--- src/rtl/alu_pkg.sv ---
// alu_pkg: shared definitions for the sequential ALU.
//   - DEFAULT_WIDTH : default operand/result width
//   - OP_*          : opcode values
//   - state_t       : control FSM state encoding
package alu_pkg;

   localparam int unsigned DEFAULT_WIDTH = 16;

   localparam int unsigned OP_ADD  = 0;
   localparam int unsigned OP_SUB  = 1;
   localparam int unsigned OP_MUL  = 2;
   localparam int unsigned OP_OR   = 3;
   localparam int unsigned OP_AND  = 4;
   localparam int unsigned OP_NOR  = 5;
   localparam int unsigned OP_NAND = 6;
   localparam int unsigned OP_XOR  = 7;
   localparam int unsigned OP_SHL  = 8;
   localparam int unsigned OP_SHR  = 9;

   typedef enum logic [1:0] {
      IDLE = 2'd0,
      MUL  = 2'd1,
      DONE = 2'd2
   } state_t;

endpackage

--- src/rtl/seq_alu_mul.sv ---
// seq_alu_mul: iterative shift-add multiplier, one multiplier bit per step.
// Ports:
//   clk, rst      : clock, synchronous active-high reset
//   load          : capture operands, clear accumulator and step counter
//   step          : fold in partial product for the current bit, advance counter
//   multiplicand  : operand A (captured on load)
//   multiplier    : operand B (captured on load)
//   acc           : accumulator including the current step's partial product
//   last          : current step is the final one (counter == WIDTH-1)
module seq_alu_mul
   import alu_pkg::*;
#(
   parameter int unsigned WIDTH = DEFAULT_WIDTH,
   parameter int unsigned ACC_W = WIDTH
) (
   input  logic             clk,
   input  logic             rst,
   input  logic             load,
   input  logic             step,
   input  logic [WIDTH-1:0] multiplicand,
   input  logic [WIDTH-1:0] multiplier,
   output logic [ACC_W-1:0] acc,
   output logic             last
);

   localparam int unsigned CW = (WIDTH > 1) ? $clog2(WIDTH) : 1;

   logic [WIDTH-1:0] mcand_q;
   logic [WIDTH-1:0] mplier_q;
   logic [ACC_W-1:0] acc_q;
   logic [ACC_W-1:0] addend;
   logic [CW-1:0]    count_q;

   always_comb begin
      addend = '0;
      if (mplier_q[count_q]) begin
         addend = ACC_W'(mcand_q) << count_q;
      end
   end

   // Exposing the post-step sum lets the owner capture the final product on
   // the same edge that performs the last step.
   assign acc  = acc_q + addend;
   assign last = (count_q == CW'(WIDTH - 1));

   always_ff @(posedge clk) begin
      if (rst) begin
         mcand_q  <= '0;
         mplier_q <= '0;
         acc_q    <= '0;
         count_q  <= '0;
      end else if (load) begin
         mcand_q  <= multiplicand;
         mplier_q <= multiplier;
         acc_q    <= '0;
         count_q  <= '0;
      end else if (step) begin
         acc_q   <= acc;
         count_q <= count_q + CW'(1);
      end
   end

endmodule

--- src/rtl/seq_alu.sv ---
// seq_alu: registered ALU with a start/done handshake. Logic, add/sub and
// shifts complete in one cycle; multiply iterates over WIDTH cycles.
// Optional macro SEQ_ALU_OVF_EN adds the ovf output and widens the multiply
// accumulator to 2*WIDTH.
// Ports:
//   clk, rst        : clock, synchronous active-high reset
//   start           : request, honoured only in IDLE
//   aluoperation    : opcode, sampled with start
//   data1, data2    : operands A/B, sampled with start
//   busy            : multiply in progress
//   done            : one-cycle completion pulse
//   result          : registered result, held until the next completion
//   zero, lt, gt    : result==0, A<B, A>B (unsigned), registered with result
//   ovf             : (SEQ_ALU_OVF_EN only) carry/borrow/high product bits
module seq_alu
   import alu_pkg::*;
#(
   parameter int unsigned WIDTH = DEFAULT_WIDTH,
   parameter int unsigned OP_W  = 4
) (
   input  logic             clk,
   input  logic             rst,
   input  logic             start,
   input  logic [OP_W-1:0]  aluoperation,
   input  logic [WIDTH-1:0] data1,
   input  logic [WIDTH-1:0] data2,
   output logic             busy,
   output logic             done,
   output logic [WIDTH-1:0] result,
   output logic             zero,
   output logic             lt,
   output logic             gt
`ifdef SEQ_ALU_OVF_EN
   ,
   output logic             ovf
`endif
);

   localparam int unsigned SW = (WIDTH > 1) ? $clog2(WIDTH) : 1;
`ifdef SEQ_ALU_OVF_EN
   localparam int unsigned ACC_W = 2 * WIDTH;
`else
   localparam int unsigned ACC_W = WIDTH;
`endif

   state_t           state_q, state_d;
   logic             accept, is_mul;
   logic [WIDTH-1:0] a_q, b_q;
   logic [WIDTH-1:0] alu_res;
   logic [SW-1:0]    shamt;
   logic [ACC_W-1:0] mul_acc;
   logic             mul_last;
   logic [WIDTH-1:0] result_q;
   logic             done_q, zero_q, lt_q, gt_q;
`ifdef SEQ_ALU_OVF_EN
   logic             alu_ovf, ovf_q;
`endif

   assign accept = (state_q == IDLE) && start;
   assign is_mul = (aluoperation == OP_W'(OP_MUL));
   assign shamt  = data2[SW-1:0];

   seq_alu_mul #(
      .WIDTH (WIDTH),
      .ACC_W (ACC_W)
   ) u_mul (
      .clk          (clk),
      .rst          (rst),
      .load         (accept && is_mul),
      .step         (state_q == MUL),
      .multiplicand (data1),
      .multiplier   (data2),
      .acc          (mul_acc),
      .last         (mul_last)
   );

   // Single-cycle operations, evaluated on the live inputs at accept.
   always_comb begin
      alu_res = '0;
`ifdef SEQ_ALU_OVF_EN
      alu_ovf = 1'b0;
`endif
      case (aluoperation)
         OP_W'(OP_ADD): begin
            alu_res = data1 + data2;
`ifdef SEQ_ALU_OVF_EN
            // Wrapped sum below an addend means a carry out.
            alu_ovf = (data1 + data2) < data1;
`endif
         end
         OP_W'(OP_SUB): begin
            alu_res = data1 - data2;
`ifdef SEQ_ALU_OVF_EN
            alu_ovf = data1 < data2;
`endif
         end
         OP_W'(OP_OR):   alu_res = data1 | data2;
         OP_W'(OP_AND):  alu_res = data1 & data2;
         OP_W'(OP_NOR):  alu_res = ~(data1 | data2);
         OP_W'(OP_NAND): alu_res = ~(data1 & data2);
         OP_W'(OP_XOR):  alu_res = data1 ^ data2;
         OP_W'(OP_SHL):  alu_res = data1 << shamt;
         OP_W'(OP_SHR):  alu_res = data1 >> shamt;
         default:        alu_res = '0;
      endcase
   end

   // State register
   always_ff @(posedge clk) begin
      if (rst) begin
         state_q <= IDLE;
      end else begin
         state_q <= state_d;
      end
   end

   // Next-state logic
   always_comb begin
      state_d = state_q;
      case (state_q)
         IDLE:    if (start) state_d = is_mul ? MUL : DONE;
         MUL:     if (mul_last) state_d = DONE;
         DONE:    state_d = IDLE;
         default: state_d = IDLE;
      endcase
   end

   // Output logic: DONE only carries the done pulse, so busy covers MUL alone.
   always_comb begin
      busy = (state_q == MUL);
   end

   always_ff @(posedge clk) begin
      if (rst) begin
         a_q      <= '0;
         b_q      <= '0;
         result_q <= '0;
         done_q   <= 1'b0;
         zero_q   <= 1'b0;
         lt_q     <= 1'b0;
         gt_q     <= 1'b0;
`ifdef SEQ_ALU_OVF_EN
         ovf_q    <= 1'b0;
`endif
      end else begin
         done_q <= 1'b0;
         if (accept) begin
            a_q <= data1;
            b_q <= data2;
            if (!is_mul) begin
               result_q <= alu_res;
               zero_q   <= (alu_res == '0);
               lt_q     <= data1 < data2;
               gt_q     <= data1 > data2;
               done_q   <= 1'b1;
`ifdef SEQ_ALU_OVF_EN
               ovf_q    <= alu_ovf;
`endif
            end
         end else if ((state_q == MUL) && mul_last) begin
            result_q <= mul_acc[WIDTH-1:0];
            zero_q   <= (mul_acc[WIDTH-1:0] == '0);
            lt_q     <= a_q < b_q;
            gt_q     <= a_q > b_q;
            done_q   <= 1'b1;
`ifdef SEQ_ALU_OVF_EN
            ovf_q    <= |mul_acc[ACC_W-1:WIDTH];
`endif
         end
      end
   end

   assign done   = done_q;
   assign result = result_q;
   assign zero   = zero_q;
   assign lt     = lt_q;
   assign gt     = gt_q;
`ifdef SEQ_ALU_OVF_EN
   assign ovf    = ovf_q;
`endif

endmodule
--- config.mk ---
export PLATFORM = asap7
export DESIGN_NAME = seq_alu
export DESIGN_NICKNAME = d
export VERILOG_FILES = /design/src/rtl/alu_pkg.sv /design/src/rtl/seq_alu_mul.sv /design/src/rtl/seq_alu.sv
export SDC_FILE = /design/constraint.sdc
export NUM_CORES = 1
export LEC_CHECK = 0
export BUFFER_PORTS_ARGS = -buffer_cell BUFx3_ASAP7_75t_R
export CAP_MARGIN = 20
export CORE_UTILIZATION = 57
export CORNER = TC
export CTS_CLUSTER_SIZE = 28
export DETAILED_ROUTE_END_ITERATION = 6
export PLACE_DENSITY_LB_ADDON = 0.3
export SETUP_SLACK_MARGIN = 10.0
export SLEW_MARGIN = 20
export SYNTH_ARGS = -nofsm -noshare
export SYNTH_HDL_FRONTEND = slang
export SYNTH_SLANG_ARGS = --single-unit
export TNS_END_PERCENT = 5
--- constraint.sdc ---
# times in ps, capacitances in fF
create_clock -name clk -period 530 [get_ports clk]
set_clock_uncertainty 15 [all_clocks]
set_input_delay 79.5 -clock clk [delete_from_list [all_inputs] [get_ports clk]]
set_output_delay 79.5 -clock clk [all_outputs]
set_load 10 [all_outputs]
==> results.py, run 1 <==
metrics = {
    "status": {
        "status": "finished with violations",
        "violations": "negative setup slack",
    },
    "global_route": {
        "overflow": 0,
        "grt_max_degree": 62,
        "grtUsageTotal_pct": 14.9,
        "grt_pass1_vias": 13200,
        "grt_pass1_wl_um": 6960,
    },
    "timing": {
        "finalHoldViolCount": 0,
        "slew_headroom_pct": 43.4,
        "drv_slew": 0,
        "worstMarginPinSlew_ps": 181,
        "rsz0062_at_grt": "true",
        "post-route-min-period_ps": 543,
        "finalSetupViolations": 2,
        "worst_hold_slack_ps": 7.10,
        "setup_tns_ps": -14.7,
        "setup_ws_ps": -12.7,
        "max_freq_mhz": 1840,
        "period_share_pct": 102,
    },
    "cts": {
        "cts-root-buf": "BUFx4",
        "cts.clk_slew.worst_paths_ps": 33,
        "cts_hold_buf": 0,
        "clock_path_buffers": 2,
        "htreeDepth": 3,
        "cts_inserted_buffers": 9,
        "insertion_delay_ps": 71,
        "cts_tree": "done",
        "cts_sinks": 106,
    },
    "routing": {
        "wire_per_inst_um": 2.66,
        "viasPerCell": 8.75,
        "wl_m2_um": 1610,
        "drc_errors": 0,
        "dr_wl_m3_um": 2140,
        "ant_nets": 0,
        "drt_iter0_markers": 421,
        "vias": 15300,
        "wl_um": 4630,
        "firstDrtPassIters": 4,
        "route.m4.wl_um": 766,
    },
    "floorplanning": {
        "core-area_um2": 293,
        "die_y_um": 19.3,
        "io_pins": 60,
        "dieArea_um2": 371,
        "dieWidth_um": 19.3,
        "initial_utilization_pct": 57.9,
        "rows": 63,
    },
    "critical_path": {
        "critPathRequiredTime_ps": 571,
        "cp.arrival_ps": 584,
        "crit_fanout": 7,
        "criticalPathCategory": "reg -> reg",
        "rr_worst_depth": 15,
        "ff2ff_setup_slack_ps": -13,
        "cp-start-kind": "register",
        "rr_startpoint": "u_mul.count_q[1]",
        "r2r-end": "zero",
        "end_kind": "register",
    },
    "pwr": {
        "p_leak_nw": 188,
        "p_total_uw": 673,
        "peakVddDrop_uv": 1830,
        "power_density_mw_per_mm2": 3600,
    },
    "logic_synthesis": {
        "synth_ff_type": "DFFHQNx1",
        "syn_inst": 1497,
        "yosys.area.top_type_share_pct": 18.2,
        "ys_async_sr_fraction_pct": 0,
        "synth_nets": 1540,
        "postSynthAreaPerCell_um2": 0.113,
        "yosysUniqueCellTypes": 44,
        "syn-cell-area_um2": 170,
        "synth_top_cell_by_area": "DFFHQNx1",
        "ys_warn_count": 1,
        "yosysSeqAreaShare_pct": 18.2,
        "netlist_top_cells_area": "DFFHQNx1 18%, OA211x2 13%, NAND2x1 7.6%, AO21x1 6.4%, AND2x2 5.2%",
        "ys_ff_latch": 106,
    },
    "final_layout": {
        "area_growth_pct": 10.2,
        "final_cells": 1744,
        "final_cell_mix": "210 x BUFx3, 188 x OA211x2, 145 x NAND2x1",
        "antenna_cells": 0,
        "fin_nets": 1656,
        "final_common_cell": "BUFx3",
        "drive_above_1_share_pct": 48.2,
    },
    "worst_hold_path": {
        "hold_end": "result[13]",
        "min_path_cells": 2,
        "min_from": "rst",
        "hold_class": "in -> reg",
    },
    "placement": {
        "io_buffers": 59,
        "dp_hpwl_um": 3690,
        "dp.cells": 1719,
        "dpl_worst_slack_ps": -19.0,
        "gp_congestion": 0.679,
    },
    "flow_run": {
        "drv_cap": 0,
    },
}
layer usage:
layer  vias to the layer above  track usage, %  part of all wire [%]
M1                        5616               -                     -
M2                        8131            36.6                    35
M3                        1394            28.9                    46
M4                         109            4.19                    17
M5                           2            2.95                   2.4
M6                           0               0                 0.065
M7                           -               0                     0
synthesized netlist by cell type, drive strengths merged (7+ instances only):
cell	n
OA33	7
XNOR2	53
OR5	8
OAI22	11
OR4	15
OA22	10
AND2	101
AO22	28
OR2	30
AO221	21
OR3	52
BUF	118
AO32	9
INV	142
OAI21	22
AND4	15
OA211	188
AND3	44
DFFHQN	106
AOI211	8
NAND3	10
AO31	8
AOI21	22
AND5	8
NAND2	150
OA21	68
MAJ	39
AO21	124
XOR2	14
NOR2	43
where the power goes:
| group | switching (mW) | internal, mW |
|---|---|---|
| Combinational | 0.148 | 0.133 |
| Sequential | 0.00816 | 0.250 |
| Clock | 0.0851 | 0.0487 |
registers in the layout, indices dropped and copies added (netlist names), 2 cells and up:
register and cells:
a_q 16, b_q 16, result 16, u_mul.acc_q 16, u_mul.mcand_q 16, u_mul.mplier_q 16
u_mul.count_q 4, state_q 2
final cells by class:
type,count,area [µm²]
multi-input cells,1131,124
fillers,1593,106
flip-flops and latches,106,30.9
repair buffers,223,20.2
inverters,142,6.24
well taps,126,3.67
clock buffers,12,1.31
clock inverters,4,0.612
kinds of logic (layout without fill, tap and decap cells):
kind of cell    count (synthesis)  in the layout  synth area share, %
simple gates                  479            479                 25.8
fa+ha+maj                      43             43                 3.50
flops                         106            106                 18.2
buf+inv                       260            381                 8.91
compound gates                542            542                 37.2
xor+xnor                       67             67                 6.35
stage by stage:
step	area [µm²]	util [%]
3_3_place_gp	184	62.8
2_1_floorplan	170	-
3_5_place_dp	184	62.8
4_1_cts	187	63.8
6_report	187	63.9
5_1_grt	187	63.9
how the worst max path moves through the flow:
stage                      from   end  slack (ps)  depth (start not counted)
2_1_floorplan          data2[0]  zero          -5                         17
3_3_place_gp           data1[0]  zero         -17                         17
3_5_place_dp           data1[0]  zero         -19                         17
4_1_cts        u_mul.count_q[1]  zero         -11                         12
5_1_grt        u_mul.count_q[1]  zero         -21                         15
6_report       u_mul.count_q[1]  zero         -13                         15
what timing repair did:
action / in CTS / in global routing
setup buffers: 6 / 2
pin swaps: 23 / 14
gates resized for setup: 14 / 1
endpoints found under the setup margin: 3 / 10
gates cloned: 1 / 0
worst max-delay path, cell delays in order (launching register included):
cell and delay [ps]:
DFFHQNx2 79, BUFx6f 28, BUFx6f 19, BUFx6f 18, NAND2x2 9, OA211x2 39, OA21x2 27, OR3x1 40
OA211x2 42, AO32x1 34, OA211x2 32, AO32x1 32, XNOR2x2 33, NAND2x1 9, OR5x1 53, NAND3x1 16
Note: power is estimated with default switching activity, not from simulation.
==> inputs of run 2 (changes only) <==
BUFFER_PORTS_ARGS = -buffer_cell BUFx2_ASAP7_75t_R   (was -buffer_cell BUFx3_ASAP7_75t_R)
==> results.py, run 2 (synthesis results as in run 1) <==
metrics = {
    "final_layout": {
        "multi_input_area_um2": 125,
        "antenna_cells": 0,
        "fillers": 1587,
        "fin_nets": 1670,
        "final_common_cell": "OA211x2",
        "design_area_um2": 189,
        "drive_above_1_share_pct": 48.8,
        "seq_area_um2": 30.9,
        "area_growth_pct": 11.3,
        "final_cell_mix": "188 x OA211x2, 156 x BUFx3, 144 x NAND2x1",
        "final_cells": 1758,
    },
    "placement": {
        "dp.cells": 1730,
        "place_area_um2": 184,
        "dp_hpwl_um": 3670,
        "gp_congestion": 0.672,
        "io_buffers": 59,
    },
    "cts": {
        "clock_path_buffers": 2,
        "cts_tree": "done",
        "cts_sinks": 106,
        "htreeDepth": 3,
        "cts_inserted_buffers": 9,
        "cts-root-buf": "BUFx4",
        "insertion_delay_ps": 71,
        "cts.clk_slew.worst_paths_ps": 33,
        "cts_hold_buf": 0,
    },
    "critical_path": {
        "cp-start-kind": "register",
        "end_kind": "register",
        "cp.arrival_ps": 578,
        "critPathRequiredTime_ps": 571,
        "crit_fanout": 8,
        "cp_common_cell": "OR5x1",
        "path_delay_family": "simple AND/OR/NAND/NOR gates",
        "criticalPathCategory": "reg -> reg",
        "crit_slowest_cell": "DFFHQNx2",
        "cp_cell_sequence": "BUFx6f, NAND2x2, OA211x2, OR3x1, AND2x2, OR5x1, AO31x2, OA211x2, OA21x2, XNOR2x1, OR5x1, OR5x1, NAND3x1",
        "slowest_delay_ps": 83,
        "crit_buf_inv": 1,
    },
    "timing": {
        "setup_tns_ps": -7.60,
        "setup_ws_ps": -7.60,
        "max_freq_mhz": 1860,
        "period_share_pct": 101,
        "worstMarginPinSlew_ps": 163,
        "drv_slew": 0,
        "rsz0062_at_grt": "true",
        "post-route-min-period_ps": 538,
        "slew_headroom_pct": 49.2,
        "finalHoldViolCount": 0,
        "finalSetupViolations": 1,
        "worst_hold_slack_ps": 15.2,
    },
    "routing": {
        "wl_m2_um": 1630,
        "firstDrtPassIters": 4,
        "drc_errors": 0,
        "dr_wl_m3_um": 2130,
        "route.m4.wl_um": 777,
        "ant_nets": 0,
        "drt_iter0_markers": 507,
        "wl_um": 4640,
        "wire_per_inst_um": 2.64,
        "vias": 15200,
        "viasPerCell": 8.65,
    },
    "status": {
        "status": "finished with violations",
        "violations": "negative setup slack",
    },
    "pwr": {
        "peakVddDrop_uv": 1740,
        "p_leak_nw": 190,
        "power_density_mw_per_mm2": 3680,
    },
    "global_route": {
        "overflow": 0,
        "grt_max_degree": 62,
        "grt_pass1_vias": 12900,
        "grtUsageTotal_pct": 14.9,
        "grt_pass1_wl_um": 6950,
    },
    "floorplanning": {
        "initial_utilization_pct": 57.9,
        "rows": 63,
        "io_pins": 60,
        "die_y_um": 19.3,
        "core-area_um2": 293,
        "dieWidth_um": 19.3,
        "dieArea_um2": 371,
    },
    "flow_run": {
        "drv_cap": 0,
    },
    "worst_hold_path": {
        "hold_class": "in -> reg",
    },
}
-- run 2: worst reg2reg max path: cells and delay by family, from the launching register on --
kind                      cells  stage delay, ps
and+or+nand+nor               7             241
AOI/OAI and AO/OA             4             129
DFF                           1              83
buffers and inverters         1              32
xor gates and xnor gates      1              24
-- run 2: worst paths after layout --
kind,startpoint,to,slack (ps),cells after the start
min reg2reg,result[1],result[1],45,1
max reg2reg,u_mul.count_q[1],zero,-8,13
min,rst,result[13],15,2
max,u_mul.count_q[1],zero,-8,13
-- run 2: power by group --
group          total [mW]  leakage [nW]  switching, mW  internal, mW
Clock               0.156          2.87         0.0913        0.0649
Sequential          0.258          23.6        0.00811         0.250
Combinational       0.281           163          0.149         0.132
Total               0.696           190          0.248         0.447
-- run 2: layout make-up --
type | instances | area share (%)
inverter | 142 | 3.31
timing repair buffer | 237 | 11.1
multi-input combinational | 1131 | 65.9
tap | 126 | 1.94
clock inverter | 5 | 0.517
clock buffer | 11 | 0.825
sequential | 106 | 16.4
-- run 2: timing repair --
item | 4_1_cts | 5_1_grt
endpoints found under the setup margin | 5 | 8
gates cloned | 4 | 0
resized for setup | 24 | 3
hold endpoints to repair | 0 | 0
setup buffers | 8 | 0
pin swaps | 21 | 21
-- run 2: stage by stage --
stage / worst slack [ps] / power (mW) / util, %
2_1_floorplan: -4.83 / 0.493 / -
3_3_place_gp: -18.7 / 0.542 / 62.9
3_5_place_dp: -18.0 / 0.544 / 62.9
4_1_cts: -4.25 / 0.691 / 64.5
5_1_grt: -17.3 / 0.711 / 64.5
6_report: -7.60 / 0.696 / 64.5
-- run 2: per-layer routing --
metal	share of wire [%]	global-route usage, %
M4	17	5.82
M3	46	28.6
M5	1.9	2.33
M7	0	0
M6	0.28	0.187
M2	35	35.8
==> inputs of run 3 (changes only) <==
CORE_MARGIN = 1.5   (was default)
==> results.py, run 3 (synthesis results as in run 1) <==
metrics = {
    "status": {
        "status": "finished with violations",
        "violations": "negative setup slack",
    },
    "critical_path": {
        "ff2ff_setup_slack_ps": -3,
        "rr_startpoint": "u_mul.count_q[0]",
        "cp.arrival_ps": 573,
        "crit_fanout": 14,
        "criticalPathCategory": "reg -> reg",
        "cp-start-kind": "register",
        "r2r-end": "zero",
        "critPathRequiredTime_ps": 570,
        "rr_worst_depth": 14,
        "end_kind": "register",
    },
    "final_layout": {
        "antenna_cells": 0,
        "final_cells": 1750,
        "final_common_cell": "OA211x2",
        "drive_above_1_share_pct": 48.3,
        "fin_nets": 1662,
        "final_cell_mix": "188 x OA211x2, 154 x BUFx3, 147 x NAND2x1",
        "area_growth_pct": 10.1,
        "fin_util_pct": 63.8,
    },
    "floorplanning": {
        "io_pins": 60,
        "initial_utilization_pct": 57.9,
        "dieArea_um2": 410,
        "die_y_um": 20.3,
        "core-area_um2": 293,
        "dieWidth_um": 20.3,
        "rows": 63,
    },
    "cts": {
        "cts_sinks": 106,
        "clock_path_buffers": 2,
        "cts_hold_buf": 0,
        "cts_tree": "done",
        "cts.clk_slew.worst_paths_ps": 30,
        "htreeDepth": 3,
        "insertion_delay_ps": 70,
        "cts_inserted_buffers": 9,
        "cts-root-buf": "BUFx4",
    },
    "routing": {
        "drt_iter0_markers": 523,
        "firstDrtPassIters": 7,
        "vias": 15300,
        "ant_nets": 0,
        "viasPerCell": 8.76,
        "drc_errors": 0,
        "wire_per_inst_um": 2.65,
        "wl_um": 4640,
    },
    "timing": {
        "max_freq_mhz": 1880,
        "finalSetupViolations": 1,
        "worstMarginPinSlew_ps": 126,
        "setup_ws_ps": -3.19,
        "rsz0062_at_grt": "true",
        "finalHoldViolCount": 0,
        "drv_slew": 0,
        "slew_headroom_pct": 60.5,
        "post-route-min-period_ps": 533,
        "period_share_pct": 101,
    },
    "placement": {
        "dp.cells": 1728,
        "dp_hpwl_um": 3700,
        "gp_congestion": 0.650,
        "io_buffers": 59,
    },
    "pwr": {
        "peakVddDrop_uv": 1700,
        "p_leak_nw": 186,
        "power_density_mw_per_mm2": 3570,
    },
    "worst_hold_path": {
        "min_path_cells": 2,
        "hold_end": "result[13]",
        "hold_class": "in -> reg",
        "min_from": "rst",
    },
    "global_route": {
        "grt_max_degree": 67,
        "grtUsageTotal_pct": 13.2,
        "grt_pass1_vias": 12900,
        "overflow": 0,
        "grt_pass1_wl_um": 6980,
    },
    "flow_run": {
        "drv_cap": 0,
    },
}
run 3: cell count changes in the layout (fill, tap and decap cells not counted), moves of 2 or more:
| cell | previous run | this run |
|---|---|---|
| NAND2x1 | 144 | 147 |
| NAND2x2 | 6 | 3 |
| AND3x4 | 2 | 0 |
| BUFx6f | 17 | 15 |
| INVx5 | 3 | 1 |
| BUFx4f | 1 | 3 |
| BUFx3 | 156 | 154 |
run 3: where the power goes:
group / switching (mW) / internal, mW / total [mW]
logic: 0.149 / 0.132 / 0.280
clock network: 0.0805 / 0.0474 / 0.128
registers: 0.00816 / 0.250 / 0.258
total: 0.237 / 0.429 / 0.667
run 3: metal layers:
layer | vias to the layer above | track usage (%) | wire length (µm)
M7 | - | 0 | 0
M2 | 8185 | 32.3 | 1640
M5 | 4 | 2.26 | 100
M4 | 110 | 4.55 | 772
M3 | 1401 | 25.1 | 2130
M1 | 5630 | - | -
M6 | 0 | 0 | 0
run 3: worst max path at each step:
stage | from | end | slack, ps | cells after the start
after floorplan | data2[0] | zero | -5 | 17
after global placement | u_mul.count_q[2] | zero | -19 | 12
after detailed placement | data1[0] | zero | -23 | 17
after CTS | u_mul.count_q[1] | zero | -6 | 13
after global routing | u_mul.count_q[1] | zero | -15 | 13
final | u_mul.count_q[0] | zero | -3 | 14
run 3: what timing repair did:
action / 4_1_cts / 5_1_grt
endpoints found under the setup margin: 3 / 7
resized for setup: 11 / 4
setup buffers: 1 / 4
cloned: 1 / 0
pin swaps: 6 / 6
run 3: final cells by class:
type                       instances  area, µm²
tap                              126       3.67
multi-input combinational       1131        124
inverter                         142       6.25
sequential                       106       30.9
fill                            1627        106
timing repair buffer             229       20.0
clock inverter                     2      0.423
clock buffer                      14       1.41
run 3: worst max-delay path: stages (launching register included):
cell and delay [ps]:
DFFHQNx1 71, BUFx6f 34, AND2x2 24, AO21x1 26
AOI221x1 27, AND2x4 35, BUFx3 28, OR2x2 31
OA21x2 34, XNOR2x2 42, NAND3x1 13, OA22x2 25
XNOR2x2 36, OR5x1 55, NAND3x1 16
run 3: per-stage QoR:
| stage | cell area [µm²] | hold slack [ps] | power, mW | setup TNS, ps | setup WS [ps] |
|---|---|---|---|---|---|
| 2_1_floorplan | 170 | 41.4 | 0.493 | -8.44 | -4.83 |
| 3_3_place_gp | 184 | 45.2 | 0.542 | -56.6 | -19.2 |
| 3_5_place_dp | 184 | 46.9 | 0.544 | -74.2 | -22.7 |
| 4_1_cts | 186 | 11.7 | 0.663 | -5.72 | -5.72 |
| 5_1_grt | 187 | 10.5 | 0.684 | -21.7 | -14.8 |
| 6_report | 187 | 14.9 | 0.667 | -3.19 | -3.19 |
